==> config.mk <==
export PLATFORM = ihp-sg13g2
export DESIGN_NAME = bit_serializer_flat
export DESIGN_NICKNAME = d
export VERILOG_FILES = /design/src/rtl/bit_serializer_if.sv /design/src/rtl/bit_serializer.sv /design/src/flat_wrapper.sv
export SDC_FILE = /design/constraint.sdc
export NUM_CORES = 1
export LEC_CHECK = 0
export ABC_AREA = 1
export BUFFER_PORTS_ARGS = -buffer_cell sg13g2_buf_2
export CORE_AREA = 18 18 81 84
export DETAILED_ROUTE_END_ITERATION = 16
export DIE_AREA = 0 0 99 102
export GPL_TIMING_DRIVEN = 0
export PLACE_DENSITY = 0.6
export SYNTH_ARGS = -nofsm -noshare
export SYNTH_HDL_FRONTEND = slang
export SYNTH_SLANG_ARGS = --single-unit
==> constraint.sdc <==
create_clock -name clk -period 1.1 [get_ports clk]
set_input_delay 0.165 -clock clk [delete_from_list [all_inputs] [get_ports clk]]
set_output_delay 0.165 -clock clk [all_outputs]
set_load 0.1 [all_outputs]
==> src/rtl/bit_serializer_if.sv <==
// Parallel-word in / serial-bit out handshake bundle for bit_serializer.
interface bit_serializer_if #(
    parameter int unsigned WIDTH = 8
);
    logic [WIDTH-1:0] din;
    logic             din_valid;
    logic             din_ready;
    logic             sout;
    logic             sout_valid;
    logic             frame_done;

    // Word producer / bit consumer side
    modport master (
        output din,
        output din_valid,
        input  din_ready,
        input  sout,
        input  sout_valid,
        input  frame_done
    );

    // Serializer side
    modport slave (
        input  din,
        input  din_valid,
        output din_ready,
        output sout,
        output sout_valid,
        output frame_done
    );
endinterface

==> src/rtl/bit_serializer.sv <==
// MSB-first parallel-to-serial converter with zero-gap back-to-back framing.
// Optional feature macro: SER_PARITY_EN appends one even-parity bit per frame.
// WIDTH legal range is 2..32; the interface instance must use the same WIDTH.
module bit_serializer #(
    parameter int unsigned WIDTH = 8
) (
    input logic            clk,
    input logic            rst,
    bit_serializer_if.slave ser_if
);
    localparam int unsigned CNT_W = $clog2(WIDTH);
    localparam logic [CNT_W-1:0] LAST_IDX = CNT_W'(WIDTH - 1);

    typedef enum logic [1:0] {
        IDLE   = 2'd0,
        SHIFT  = 2'd1
`ifdef SER_PARITY_EN
        ,
        PARITY = 2'd2
`endif
    } state_e;

    state_e           state_q,      state_d;
    logic [CNT_W-1:0] cnt_q,        cnt_d;
    logic [WIDTH-1:0] shreg_q,      shreg_d;
    logic             sout_q,       sout_d;
    logic             sout_valid_q, sout_valid_d;
    logic             frame_done_q, frame_done_d;
`ifdef SER_PARITY_EN
    logic             parity_q,     parity_d;
`endif

    logic transfer;
    logic load;

    // Ready in IDLE or while the final frame bit is on the wire; forced low in reset
    assign ser_if.din_ready  = rst & ((state_q == IDLE) | frame_done_q);
    assign ser_if.sout       = sout_q;
    assign ser_if.sout_valid = sout_valid_q;
    assign ser_if.frame_done = frame_done_q;

    assign transfer = ser_if.din_valid & ser_if.din_ready;

    // State and output registers
    always_ff @(posedge clk or negedge rst) begin
        if (!rst) begin
            state_q      <= IDLE;
            cnt_q        <= '0;
            shreg_q      <= '0;
            sout_q       <= 1'b0;
            sout_valid_q <= 1'b0;
            frame_done_q <= 1'b0;
`ifdef SER_PARITY_EN
            parity_q     <= 1'b0;
`endif
        end else begin
            state_q      <= state_d;
            cnt_q        <= cnt_d;
            shreg_q      <= shreg_d;
            sout_q       <= sout_d;
            sout_valid_q <= sout_valid_d;
            frame_done_q <= frame_done_d;
`ifdef SER_PARITY_EN
            parity_q     <= parity_d;
`endif
        end
    end

    // Next-state logic; sout_d always holds the bit to show in the following cycle
    always_comb begin
        state_d      = state_q;
        cnt_d        = cnt_q;
        shreg_d      = shreg_q;
        sout_d       = 1'b0;
        sout_valid_d = 1'b0;
        frame_done_d = 1'b0;
        load         = 1'b0;
`ifdef SER_PARITY_EN
        parity_d     = parity_q;
`endif

        case (state_q)
            IDLE: begin
                if (transfer) begin
                    load = 1'b1;
                end
            end
            SHIFT: begin
                if (cnt_q == LAST_IDX) begin
`ifdef SER_PARITY_EN
                    state_d      = PARITY;
                    sout_d       = parity_q;
                    sout_valid_d = 1'b1;
                    frame_done_d = 1'b1;
`else
                    if (transfer) begin
                        load = 1'b1;
                    end else begin
                        state_d = IDLE;
                    end
`endif
                end else begin
                    // Rotate keeps the captured word intact; next bit sits just below the MSB
                    cnt_d        = cnt_q + CNT_W'(1);
                    shreg_d      = {shreg_q[WIDTH-2:0], shreg_q[WIDTH-1]};
                    sout_d       = shreg_q[WIDTH-2];
                    sout_valid_d = 1'b1;
`ifndef SER_PARITY_EN
                    frame_done_d = (cnt_d == LAST_IDX);
`endif
                end
            end
`ifdef SER_PARITY_EN
            PARITY: begin
                if (transfer) begin
                    load = 1'b1;
                end else begin
                    state_d = IDLE;
                end
            end
`endif
            default: begin
                state_d = IDLE;
            end
        endcase

        // Word capture shared by every accepting state; counter restarts at 0
        if (load) begin
            state_d      = SHIFT;
            cnt_d        = '0;
            shreg_d      = ser_if.din;
            sout_d       = ser_if.din[WIDTH-1];
            sout_valid_d = 1'b1;
            frame_done_d = 1'b0;
`ifdef SER_PARITY_EN
            parity_d     = ^ser_if.din;
`endif
        end
    end
endmodule

==> src/flat_wrapper.sv <==
// flat-port wrapper written by rule: the top's interface ports become plain ports
module bit_serializer_flat 
#(
    parameter int unsigned WIDTH = 8
)
  (clk, rst, ser_if_din, ser_if_din_valid, ser_if_din_ready, ser_if_sout, ser_if_sout_valid, ser_if_frame_done);
  bit_serializer_if #(.WIDTH(WIDTH)) ser_if_i ();
  input logic clk;
  input logic rst;
  input wire logic [$bits(ser_if_i.din)-1:0] ser_if_din;
  input wire logic [$bits(ser_if_i.din_valid)-1:0] ser_if_din_valid;
  output wire logic [$bits(ser_if_i.din_ready)-1:0] ser_if_din_ready;
  output wire logic [$bits(ser_if_i.sout)-1:0] ser_if_sout;
  output wire logic [$bits(ser_if_i.sout_valid)-1:0] ser_if_sout_valid;
  output wire logic [$bits(ser_if_i.frame_done)-1:0] ser_if_frame_done;
  assign ser_if_i.din = ser_if_din;
  assign ser_if_i.din_valid = ser_if_din_valid;
  assign ser_if_din_ready = ser_if_i.din_ready;
  assign ser_if_sout = ser_if_i.sout;
  assign ser_if_sout_valid = ser_if_i.sout_valid;
  assign ser_if_frame_done = ser_if_i.frame_done;
  bit_serializer #(.WIDTH(WIDTH)) u_core (.clk(clk), .rst(rst), .ser_if(ser_if_i));
endmodule
After elaboration in Yosys (flattened, before gate mapping)
Cells that the tools add are included.
Widths: inputs -> output; s select.
{"block": "op_classes", "n_addsub": 1, "n_bitwise": 3, "n_div": 0, "order_cmp": 0, "reduce_logical": 4, "eq_ne": 7, "multipliers": 0, "mux": 22, "n_shift": 0}
{"cell": "$mux 8", "n": 3}
{"cell": "$mux 1", "n": 11}
{"cell": "$mux 3", "n": 3}
{"cell": "$eq 3x3->1 const B", "n": 2}
{"cell": "$mux 2", "n": 3}
{"cell": "$ne 2x1->1 const B", "n": 2}
{"cell": "$pmux 2 s2", "n": 1}
{"cell": "$add 3x1->3 const B", "n": 1}
{"cell": "$ne 3x1->1 const B", "n": 1}
{"cell": "$ne 3x3->1 const B", "n": 1}
{"cell": "$reduce_and 3->1", "n": 1}
{"cell": "$and 1x1->1", "n": 2}
{"cell": "$eq 2x1->1 const B", "n": 1}
{"cell": "$logic_not 2->1", "n": 1}
{"cell": "$pmux 1 s2", "n": 1}
{"cell": "$reduce_and 2->1", "n": 1}
{"cell": "$reduce_bool 2->1", "n": 1}
{"cell": "$or 1x1->1", "n": 1}
{"block": "totals", "latch_bits": 0, "ff_bits": 16, "word_cells": 43, "ramBits": 0, "memories": 0, "out_inout_bits": 4, "romBits": 0, "in_bits": 11}

Depth between registers and ports, before layout
Gate-level depths: netlist of run 1.
{"block": "depth", "ltp_word": 9, "depth_mapped": 6, "mapped_depth_nobuf": 5}

Worst setup path after synthesis of run 1
No wires, ideal clock.
{"block": "synth_timing", "path_kind": "register to output", "startpoint": "register u_core.frame_done_q, in the netlist u_core.ser_if.frame_done", "endpoint": "output port ser_if_din_ready", "arrival_time_ns": 1.212, "slack_ns": -0.277, "path_stages_with_launch": 3, "path_buffers": 0, "required_ns": 0.935, "path_cell_list": "dfrbpq_1 nor2_2 nor2_1"}
{"block": "synth_between", "elab_chain_len": 2}
{"item": "start: declaration", "line_no": "bit_serializer.sv:28", "rtl": "logic frame_done_q, frame_done_d;"}
{"item": "start signal: assignment", "line_no": "bit_serializer.sv:62", "rtl": "frame_done_q <= frame_done_d;"}
{"item": "$or 1x1->1", "line_no": "bit_serializer.sv:37", "rtl": "assign ser_if.din_ready = rst & ((state_q == IDLE) | frame_done_q);"}
{"item": "$and 1x1->1", "line_no": "bit_serializer.sv:37"}
{"item": "end: declaration", "line_no": "flat_wrapper.sv:12", "rtl": "output wire logic [$bits(ser_if_i.din_ready)-1:0] ser_if_din_ready;"}
No other way between the ends.

Worst setup path in the final report of run 1
{"block": "layout_timing", "startpoint": "register u_core.cnt_q[0]", "endpoint": "register u_core.shreg_q[7]"}
{"block": "layout_between", "elab_chain_len": 5, "word_cells_on_any_way": 7, "cone_classes": "2 x eq/ne; 3 x mux; 2 x reduce/logical"}
{"item": "start: declaration", "line_no": "bit_serializer.sv:24", "rtl": "logic [CNT_W-1:0] cnt_q, cnt_d;"}
{"item": "start signal: assignment", "line_no": "bit_serializer.sv:58", "rtl": "cnt_q <= cnt_d;"}
{"item": "$eq 3x3->1 (*)", "line_no": "bit_serializer.sv:89", "rtl": "if (cnt_q == LAST_IDX) begin"}
{"item": "$mux 1", "line_no": "bit_serializer.sv:89"}
{"item": "$pmux 1 s2", "line_no": "bit_serializer.sv:82", "rtl": "case (state_q)"}
{"item": "$ne 2x1->1 (no source line) or $reduce_bool 2->1 (tied branches)"}
{"item": "$reduce_and 2->1 (no source line)"}
{"item": "end signal: assignment", "line_no": "bit_serializer.sv:59", "rtl": "shreg_q <= shreg_d;"}
{"item": "end: declaration", "line_no": "bit_serializer.sv:25", "rtl": "logic [WIDTH-1:0] shreg_q, shreg_d;"}
Mark *: on every way between the ends. The rest lies on a longest branch, timed or not.
A chain may end at the register's enable or synchronous reset.

==> out/qor.yml, run 1 <==
outcome: "completed"
antenna_cells: 0
ctsRootBufferMaster: "buf_2"
taps: 0
layout_min_cycle_time_ns: 0.986
drc: 0
place_ws_ns: -0.121
syn_nets: 88
cpPeakStageDelay_ns: 0.22
dr.pass1.iters: 4
design_area_mm2: 0.00154
synth_top_area_frac: 0.575
maxCapViolCount: 0
path_buf_inv: 4
ctsHoldBuffers: 0
drt_iter0_markers: 47
synthCells: 77
synth_commonest_cells: "nand3_1 (26), dfrbpq_1 (15), nand2_1 (14)"
timing.hold.ws_ns: 0.164
synth.most_common_cell: "nand3_1"
tritoncts: "built"
maxSlewHeadroom: 0.904
totalPowerFinal_mw: 2.21
wl_per_cell_um: 22.9
numPortBuffers: 14
fin_cells: 106
drv_slew: 0
finalSetupViolations: 0
yosys.area.top_type: "dfrbpq_1"
h-tree-depth: 2
power.density_mw_per_mm2: 1430
crit_chain: "nand3_1 > nand2_1 > buf_8 > buf_4 > inv_4 > buf_2 > nand2_1 > nand3_1"
clk_latency_ns: 0.18
die_area_mm2: 0.0101
drt-total-wl_mm: 2.43
die-height_um: 102
routed.top_layer: "Metal4"
synth_ff_type: "dfrbpq_1"
area_growth_pct: 20.5
worst_clock_skew_ns: 0.0135
io_pins: 15
seq_area_frac_synth: 0.575
final_layout_size_suffix_gt1_frac: 0.311
path_max_fanout: 8
vias: 626
worst_pin_slew_ns: 0.239
gp_congestion: 0.475
die_w_um: 99
ir_drop_mv: 7.27
synth_area_leaders: "dfrbpq_1 (58%), nand3_1 (18%), nand2_1 (8.0%), inv_1 (2.6%), buf_8 (1.8%)"
hp-class: "in -> reg"
required_ns: 1.16
grt_first_pass_wirelength_mm: 4.19
globalRouteOverflowTotal: 0
dp_hpwl_mm: 1.84
syn_area_mm2: 0.00128
groute.usage.overall: 0.0382
critPathLaunch: "u_core.cnt_q[0]"
critPathTopFamily: "buffers and inverters"
grt_pass1_vias: 682
drv_fanout: 0
nets: 116
dr_wl_metal3_mm: 1.14
utilization: 0.384
ys_types: 15
rows: 17
finalHoldViolCount: 0
cts_buffers: 5
path_clk_slew_ns: 0.06
tns_ns: 0
yosys_warnings: 1
rsz0062_at_grt: "false"
arrival_ns: 1.04
cts.sinks: 15
leakage_nw: 157
syn-mean-instance-area_um2: 16.6
clockBufferDepth: 2
initial_core_util: 0.319
critPathKind: "reg -> reg"
hp-start: "ser_if_din[3]"
wl_metal2_mm: 1.24
crit_slowest_cell: "dfrbpq_2"
fmax_ghz: 1.01
finalCritPeriodShare: 0.897
r2r-start: "u_core.cnt_q[0]"
end_kind: "register"
placed_cells_incl_taps: 98
ys_seq_elements: 15
routed_via_density: 5.91
core_area_mm2: 0.00401
ant_nets: 0
metal4WireLength_um: 46
critPathLaunchType: "register"
grt_max_degree: 9
dpl_cell_area_mm2: 0.00146
antenna_found_initial: 0
setup_slack_ns: 0.114
[where the power goes]
part	total (mW)	internal, mW	switching (mW)
registers	1.16	1.07	0.0924
clock network	0.242	0.113	0.129
logic	0.802	0.285	0.518
total	2.21	1.47	0.739
[what timing repair did]
action	4_1_cts	5_1_grt
setup buffers	0	0
gates resized for setup	1	4
endpoints found under the setup margin	9	9
cloned	0	0
[cells by family after synthesis]
group | count (synthesis) | share of synthesized area
AND/OR/NAND/NOR | 47 | 0.320
flip-flops | 15 | 0.575
buffers and inverters | 11 | 0.0753
AO/OA/AOI/OAI | 4 | 0.0298
[registers in the layout, summed over array words and instances (netlist names)]
register                  cells
u_core.cnt_q                  3
u_core.state_q                1
u_core.ser_if.sout            1
u_core.ser_if.frame_done      1
u_core.shreg_q                8
u_core.ser_if.sout_valid      1
[layer usage]
metal,track usage,up-vias
Metal1,-,326
Metal2,0.0912,282
Metal3,0.0639,18
Metal4,0,0
Metal5,0,-
[worst reg2reg max path, stage by stage (launching register included)]
cell and delay (ns):
dfrbpq_2 0.22, nand3_1 0.09, nand2_1 0.08, buf_8 0.09, buf_4 0.11, inv_4 0.03
buf_2 0.11, nand2_1 0.06, nand3_1 0.09
[layout make-up]
cell class / count / area (um2)
multi-input combinational: 51 / 450
timing repair buffer: 21 / 189
sequential: 15 / 738
fill: 274 / 2470
inverter: 8 / 54.4
clock buffer: 7 / 59.9
buffer: 3 / 41.7
clock inverter: 1 / 5.44
[path summary, 6_finish.rpt]
check	cells after the start	slack [ns]	to
worst min register to register	1	0.30	u_core.ser_if.frame_done
worst max-delay path	8	0.11	u_core.shreg_q[7]
min in group asynchronous	1	0.18	u_core.state_q[0]
worst max register to register	8	0.11	u_core.shreg_q[7]
max in group asynchronous	3	0.45	u_core.shreg_q[4]
worst min-delay path	3	0.16	u_core.shreg_q[3]
[cells in the final DEF, fill, tap and decap left out]
master / count
nand2_1: 14
nor4_1: 1
buf_8: 1
inv_4: 2
dfrbpq_1: 13
nor2_1: 2
nor2_2: 2
inv_1: 7
a22oi_1: 1
nand3_1: 26
nor3_2: 1
buf_1: 6
o21ai_1: 2
nand2_2: 1
dfrbpq_2: 2
buf_2: 23
a21oi_1: 1
buf_4: 1
(Power assumes the default switching activity.)
==> inputs of run 2 (changes only) <==
--- a/config.mk
+++ b/config.mk
@@ -7,11 +7,14 @@
 export LEC_CHECK = 0
 export ABC_AREA = 1
 export BUFFER_PORTS_ARGS = -buffer_cell sg13g2_buf_2
+export CELL_PAD_IN_SITES_DETAIL_PLACEMENT = 0
+export CELL_PAD_IN_SITES_GLOBAL_PLACEMENT = 1
 export CORE_AREA = 18 18 81 84
+export CTS_BUF_LIST = sg13g2_buf_4 sg13g2_buf_8
 export DETAILED_ROUTE_END_ITERATION = 16
 export DIE_AREA = 0 0 99 102
 export GPL_TIMING_DRIVEN = 0
-export PLACE_DENSITY = 0.6
+export PLACE_DENSITY = 0.71
 export SYNTH_ARGS = -nofsm -noshare
 export SYNTH_HDL_FRONTEND = slang
 export SYNTH_SLANG_ARGS = --single-unit
==> constraint.sdc (replaced) <==
create_clock -name clk -period 1 [get_ports clk]
set_input_delay 0.15 -clock clk [delete_from_list [all_inputs] [get_ports clk]]
set_output_delay 0.15 -clock clk [all_outputs]
set_load 0.1 [all_outputs]
==> out/qor.yml, run 2 (same netlist as run 1, synthesis figures left out) <==
finalHoldViolCount: 0  # unchanged
grt_max_degree: 9  # unchanged
rows: 17  # unchanged
cts.sinks: 15  # unchanged
ctsHoldBuffers: 0  # unchanged
fin_cells: 108  # +1.9%
drt-total-wl_mm: 2.36  # -2.7%
biggestRegsByFlops: "u_core.shreg_q: 8 flops, u_core.cnt_q: 3 flops"
finalSetupViolations: 0  # unchanged
die_w_um: 99  # unchanged
die-height_um: 102  # unchanged
path_max_fanout: 4  # -4
groute.usage.overall: 0.0373  # -0.000834
leakage_nw: 159  # +0.89%
r2r-start: "u_core.cnt_q[0]"
initial_core_util: 0.319  # unchanged
path_clk_slew_ns: 0.04  # -0.02 ns
power.density_mw_per_mm2: 1610  # +12%
layout_commonest_cell: "nand3_1"
gp_congestion: 0.471  # -0.86%
metal4WireLength_um: 19  # -59%
final_cell_mix: "nand3_1 (26), buf_2 (20), nand2_1 (13)"
rsz0062_at_grt: "false"
r2r_end: "u_core.shreg_q[7]"
design_area_mm2: 0.00160  # +4.1%
die_area_mm2: 0.0101  # unchanged
reg2reg_depth: 8  # unchanged
dp_hpwl_mm: 1.71  # -7.2%
end_kind: "primary output"
cts_buffers: 5  # unchanged
vias: 628  # +0.32%
numPortBuffers: 14  # unchanged
critPathLaunchType: "register"
r2r_slack_ns: 0.11  # about the same
critPathLaunch: "u_core.state_q[0]"
io_pins: 15  # unchanged
finalCritPeriodShare: 0.923
totalPowerFinal_mw: 2.58  # +17%
clk_latency_ns: 0.19  # about the same
routed_via_density: 5.81  # -1.5%
drv_slew: 0  # unchanged
wl_per_cell_um: 21.9  # -4.5%
maxCapViolCount: 0  # unchanged
maxSlewHeadroom: 0.911  # +0.00639
area_growth_pct: 25.4
wl_metal2_mm: 1.20  # -3.4%
worst_clock_skew_ns: 0.00271  # -0.0107 ns
arrival_ns: 0.77  # -0.27 ns
layout_min_cycle_time_ns: 0.923
final_layout_size_suffix_gt1_frac: 0.352  # +0.0405
hp-class: "in -> async"
drv_fanout: 0  # unchanged
antenna_cells: 0  # unchanged
core_area_mm2: 0.00401  # unchanged
worstSetupEndpoint: "ser_if_din_ready"
drc: 0  # unchanged
dr_wl_metal3_mm: 1.14  # +0.26%
largest_reg_flops: 8  # unchanged
grt_first_pass_wirelength_mm: 3.95  # -5.8%
dpl_cell_area_mm2: 0.00146  # unchanged
dr.pass1.iters: 4  # unchanged
grt_pass1_vias: 669  # -1.9%
regMostFlops: "u_core.shreg_q"
h-tree-depth: 2  # unchanged
placed_cells_incl_taps: 98  # unchanged
fmax_ghz: 1.08
clockBufferDepth: 2  # unchanged
nets: 118  # +1.7%
antenna_found_initial: 0  # unchanged
required_ns: 0.85  # -0.31 ns
ctsRootBufferMaster: "buf_4"
taps: 0  # unchanged
worst_pin_slew_ns: 0.223  # -0.0160 ns
ant_nets: 0  # unchanged
globalRouteOverflowTotal: 0  # unchanged
outcome: "completed"
ir_drop_mv: 27.8  # +280%
critPathKind: "reg -> out"
tritoncts: "built"
drt_iter0_markers: 33  # -30%
run 2: routing by layer:
| metal | part of all wire | GRT usage | vias up |
|---|---|---|---|
| Metal1 | - | - | 334 |
| Metal2 | 0.51 | 0.0874 | 286 |
| Metal3 | 0.48 | 0.0639 | 8 |
| Metal4 | 0.0081 | 0 | 0 |
| Metal5 | 0 | 0 | - |
run 2: what timing repair did:
action,in CTS,in global routing
pin swaps,0,3
gates cloned,0,0
setup buffers,0,2
gates resized for setup,6,6
setup endpoints to repair,10,11
run 2: how the worst min path moves through the flow:
stage	start	end	slack (ns)	cells past startpoint
final	rst	u_core.ser_if.sout_valid	0.14	1
after global routing	rst	u_core.ser_if.sout_valid	0.14	1
after CTS	rst	u_core.ser_if.sout_valid	0.15	1
after detailed placement	u_core.cnt_q[2]	u_core.ser_if.frame_done	0.29	2
after global placement	u_core.cnt_q[2]	u_core.ser_if.frame_done	0.28	2
after floorplan	rst	u_core.cnt_q[0]	0.25	0
run 2: metrics by stage:
step | setup TNS [ns] | hold WS (ns) | worst slack (ns) | utilization
after floorplan | 0 | 0.247 | 0.0866 | -
after detailed placement | -1.78 | 0.289 | -0.192 | 0.364
after global placement | -0.981 | 0.281 | -0.142 | 0.352
after CTS | 0 | 0.145 | 0.0115 | 0.390
final | 0 | 0.142 | 0.0768 | 0.400
after global routing | 0 | 0.138 | 0.0228 | 0.400
run 2: cell type report:
class	count	area (um2)
Clock inverter	3	16.3
Clock buffer	5	72.6
Fill cell	256	2410
Timing Repair Buffer	23	223
Sequential cell	15	740
Buffer	3	41.7
Inverter	8	54.4
Multi-Input combinational cell	51	454
run 2: critical path, cell delays in order, from the launching register on:
cell      delay [ns]
dfrbpq_1        0.24
inv_4           0.05
nor2_2          0.07
nor2_2          0.04
buf_2           0.19
run 2: where the power goes:
part	internal (mW)	switching, mW
sequential	1.18	0.0968
clock	0.192	0.150
combinational	0.370	0.586
==> inputs of run 3 (changes only) <==
--- a/config.mk
+++ b/config.mk
@@ -11,10 +11,12 @@
 export CELL_PAD_IN_SITES_GLOBAL_PLACEMENT = 1
 export CORE_AREA = 18 18 81 84
 export CTS_BUF_LIST = sg13g2_buf_4 sg13g2_buf_8
+export CTS_CLUSTER_SIZE = 8
 export DETAILED_ROUTE_END_ITERATION = 16
 export DIE_AREA = 0 0 99 102
 export GPL_TIMING_DRIVEN = 0
 export PLACE_DENSITY = 0.71
+export REMOVE_ABC_BUFFERS = 1
 export SYNTH_ARGS = -nofsm -noshare
 export SYNTH_HDL_FRONTEND = slang
 export SYNTH_SLANG_ARGS = --single-unit
==> out/qor.yml, run 3 (same netlist as run 1, synthesis figures left out) <==
grt_pass1_vias: 631  # -5.7%
cts.sinks: 15  # unchanged
finalCritPeriodShare: 0.943  # +0.0202
end_kind: "primary output"
crit_top_cell: "buf_4"
rows: 17  # unchanged
path_max_fanout: 8  # +4
finalSetupViolations: 0  # unchanged
vias: 584  # -7.0%
gp_congestion: 0.464  # -1.5%
crit_chain: "buf_2 > buf_4 > buf_4 > inv_1 > nor2_1 > buf_8"
crit_slowest_cell: "buf_4"
tns_ns: 0  # unchanged
required_ns: 0.85  # about the same
drt_iter0_markers: 35  # +6.1%
io_pins: 15  # unchanged
intPower_mw: 1.69  # -3.4%
cts_buffers: 5  # unchanged
power.density_mw_per_mm2: 1570  # -2.3%
layout_min_cycle_time_ns: 0.943  # +0.0202 ns
largest_reg_flops: 8  # unchanged
antenna_found_initial: 0  # unchanged
drc: 0  # unchanged
clockBufferDepth: 2  # unchanged
drv_fanout: 0  # unchanged
die_area_mm2: 0.0101  # unchanged
area_growth_pct: 23.4
critPathLaunch: "rst"
h-tree-depth: 2  # unchanged
biggestRegsByFlops: "u_core.shreg_q: 8 flops, u_core.cnt_q: 3 flops"
core_area_mm2: 0.00401  # unchanged
fmax_ghz: 1.06  # -2.1%
tritoncts: "built"
grt_first_pass_wirelength_mm: 3.83  # -2.9%
worst_pin_slew_ns: 0.213  # -0.0102 ns
outcome: "completed"
drv_slew: 0  # unchanged
numPortBuffers: 14  # unchanged
antenna_cells: 0  # unchanged
p_sw_mw: 0.793  # -4.8%
layout_commonest_cell: "nand3_1"
r2r-start: "u_core.cnt_q[0]"
metal4WireLength_um: 57  # +200%
taps: 0  # unchanged
leakage_nw: 156  # -1.6%
regMostFlops: "u_core.shreg_q"
globalRouteOverflowTotal: 0  # unchanged
groute.usage.overall: 0.0365  # -0.000834
initial_core_util: 0.319  # unchanged
ant_nets: 0  # unchanged
final_cell_mix: "nand3_1 (26), buf_2 (15), dfrbpq_1 (14)"
finalHoldViolCount: 0  # unchanged
arrival_ns: 0.79  # +0.02 ns
dr.pass1.iters: 4  # unchanged
nets: 115  # -2.5%
dr_wl_metal3_mm: 1.07  # -6.6%
dp_hpwl_mm: 1.62  # -4.9%
path_clk_slew_ns: 0.03  # about the same
drt-total-wl_mm: 2.23  # -5.6%
final_layout_size_suffix_gt1_frac: 0.311  # -0.0412
routed.top_layer: "Metal4"
ctsRootBufferMaster: "buf_4"
reg2reg_depth: 7  # -1
maxCapViolCount: 0  # unchanged
die_w_um: 99  # unchanged
design_area_mm2: 0.00158  # -1.6%
seqPwrFrac: 0.516  # +0.019
critPathKind: "in -> out"
r2r_end: "u_core.shreg_q[7]"
utilization: 0.393  # -0.00634
p_sw_frac: 0.320  # -0.00317
power_frac_clock: 0.132  # about the same
dpl_cell_area_mm2: 0.00142  # -2.7%
power_frac_comb: 0.352  # -0.018
die-height_um: 102  # unchanged
totalPowerFinal_mw: 2.48  # -3.9%
wl_per_cell_um: 21.6  # -0.97%
hp-class: "in -> reg"
ir_drop_mv: 12.1  # -57%
cpPeakStageDelay_ns: 0.14  # -0.10 ns
clk_latency_ns: 0.18  # about the same
maxSlewHeadroom: 0.915  # +0.00406
grt_max_degree: 9  # unchanged
critPathLaunchType: "input port"
r2r_slack_ns: 0.12  # about the same
worst_clock_skew_ns: 0.00118  # -0.00153 ns
wl_metal2_mm: 1.10  # -7.7%
routed_via_density: 5.67  # -2.5%
worstSetupEndpoint: "ser_if_din_ready"
## run 3: critical path: cells and delay by family
family                 cells  cell delay, ns
buffers and inverters      5            0.54
and+or+nand+nor            1            0.10
## run 3: stage by stage
step	std cells	worst slack [ns]	hold slack, ns
2_1_floorplan	74	-0.362	0.247
3_3_place_gp	88	-0.143	0.280
3_5_place_dp	96	-0.428	0.289
4_1_cts	101	0.00511	0.150
5_1_grt	103	-0.0163	0.144
6_report	103	0.0566	0.151
## run 3: cell type report
type | count | area [um2]
Clock buffer | 5 | 72.6
Clock inverter | 1 | 5.44
Fill cell | 277 | 2430
Inverter | 8 | 54.4
Multi-Input combinational cell | 51 | 450
Sequential cell | 15 | 737
Timing Repair Buffer | 23 | 258
## run 3: layer usage
metal   global-route usage  up-vias
Metal5                   0        -
Metal3              0.0598       14
Metal1                   -      322
Metal2              0.0889      248
Metal4                   0        0
## run 3: power groups by stage
stage	combinational [mW]	sequential, mW	clock [mW]
final	0.873	1.28	0.327
after global routing	0.976	1.31	0.369
after detailed placement	0.771	1.28	0
after floorplan	0.416	1.42	0
after global placement	0.728	1.28	0
after CTS	0.820	1.28	0.340
## run 3: timing repair
action / in CTS / in global routing
setup buffers: 0 / 2
pin swaps: 0 / 1
hold buffers: 0 / 0
setup endpoints to repair: 14 / 11
gates resized for setup: 11 / 5
## run 3: worst min-delay path by stage
stage / endpoint / from / cells after the start
floorplan: u_core.cnt_q[0] / rst / 0
global placement: u_core.ser_if.frame_done / u_core.cnt_q[2] / 2
detailed placement: u_core.ser_if.frame_done / u_core.cnt_q[2] / 2
CTS: u_core.shreg_q[6] / rst / 1
global route: u_core.shreg_q[6] / rst / 1
finish: u_core.ser_if.sout / ser_if_din[7] / 3
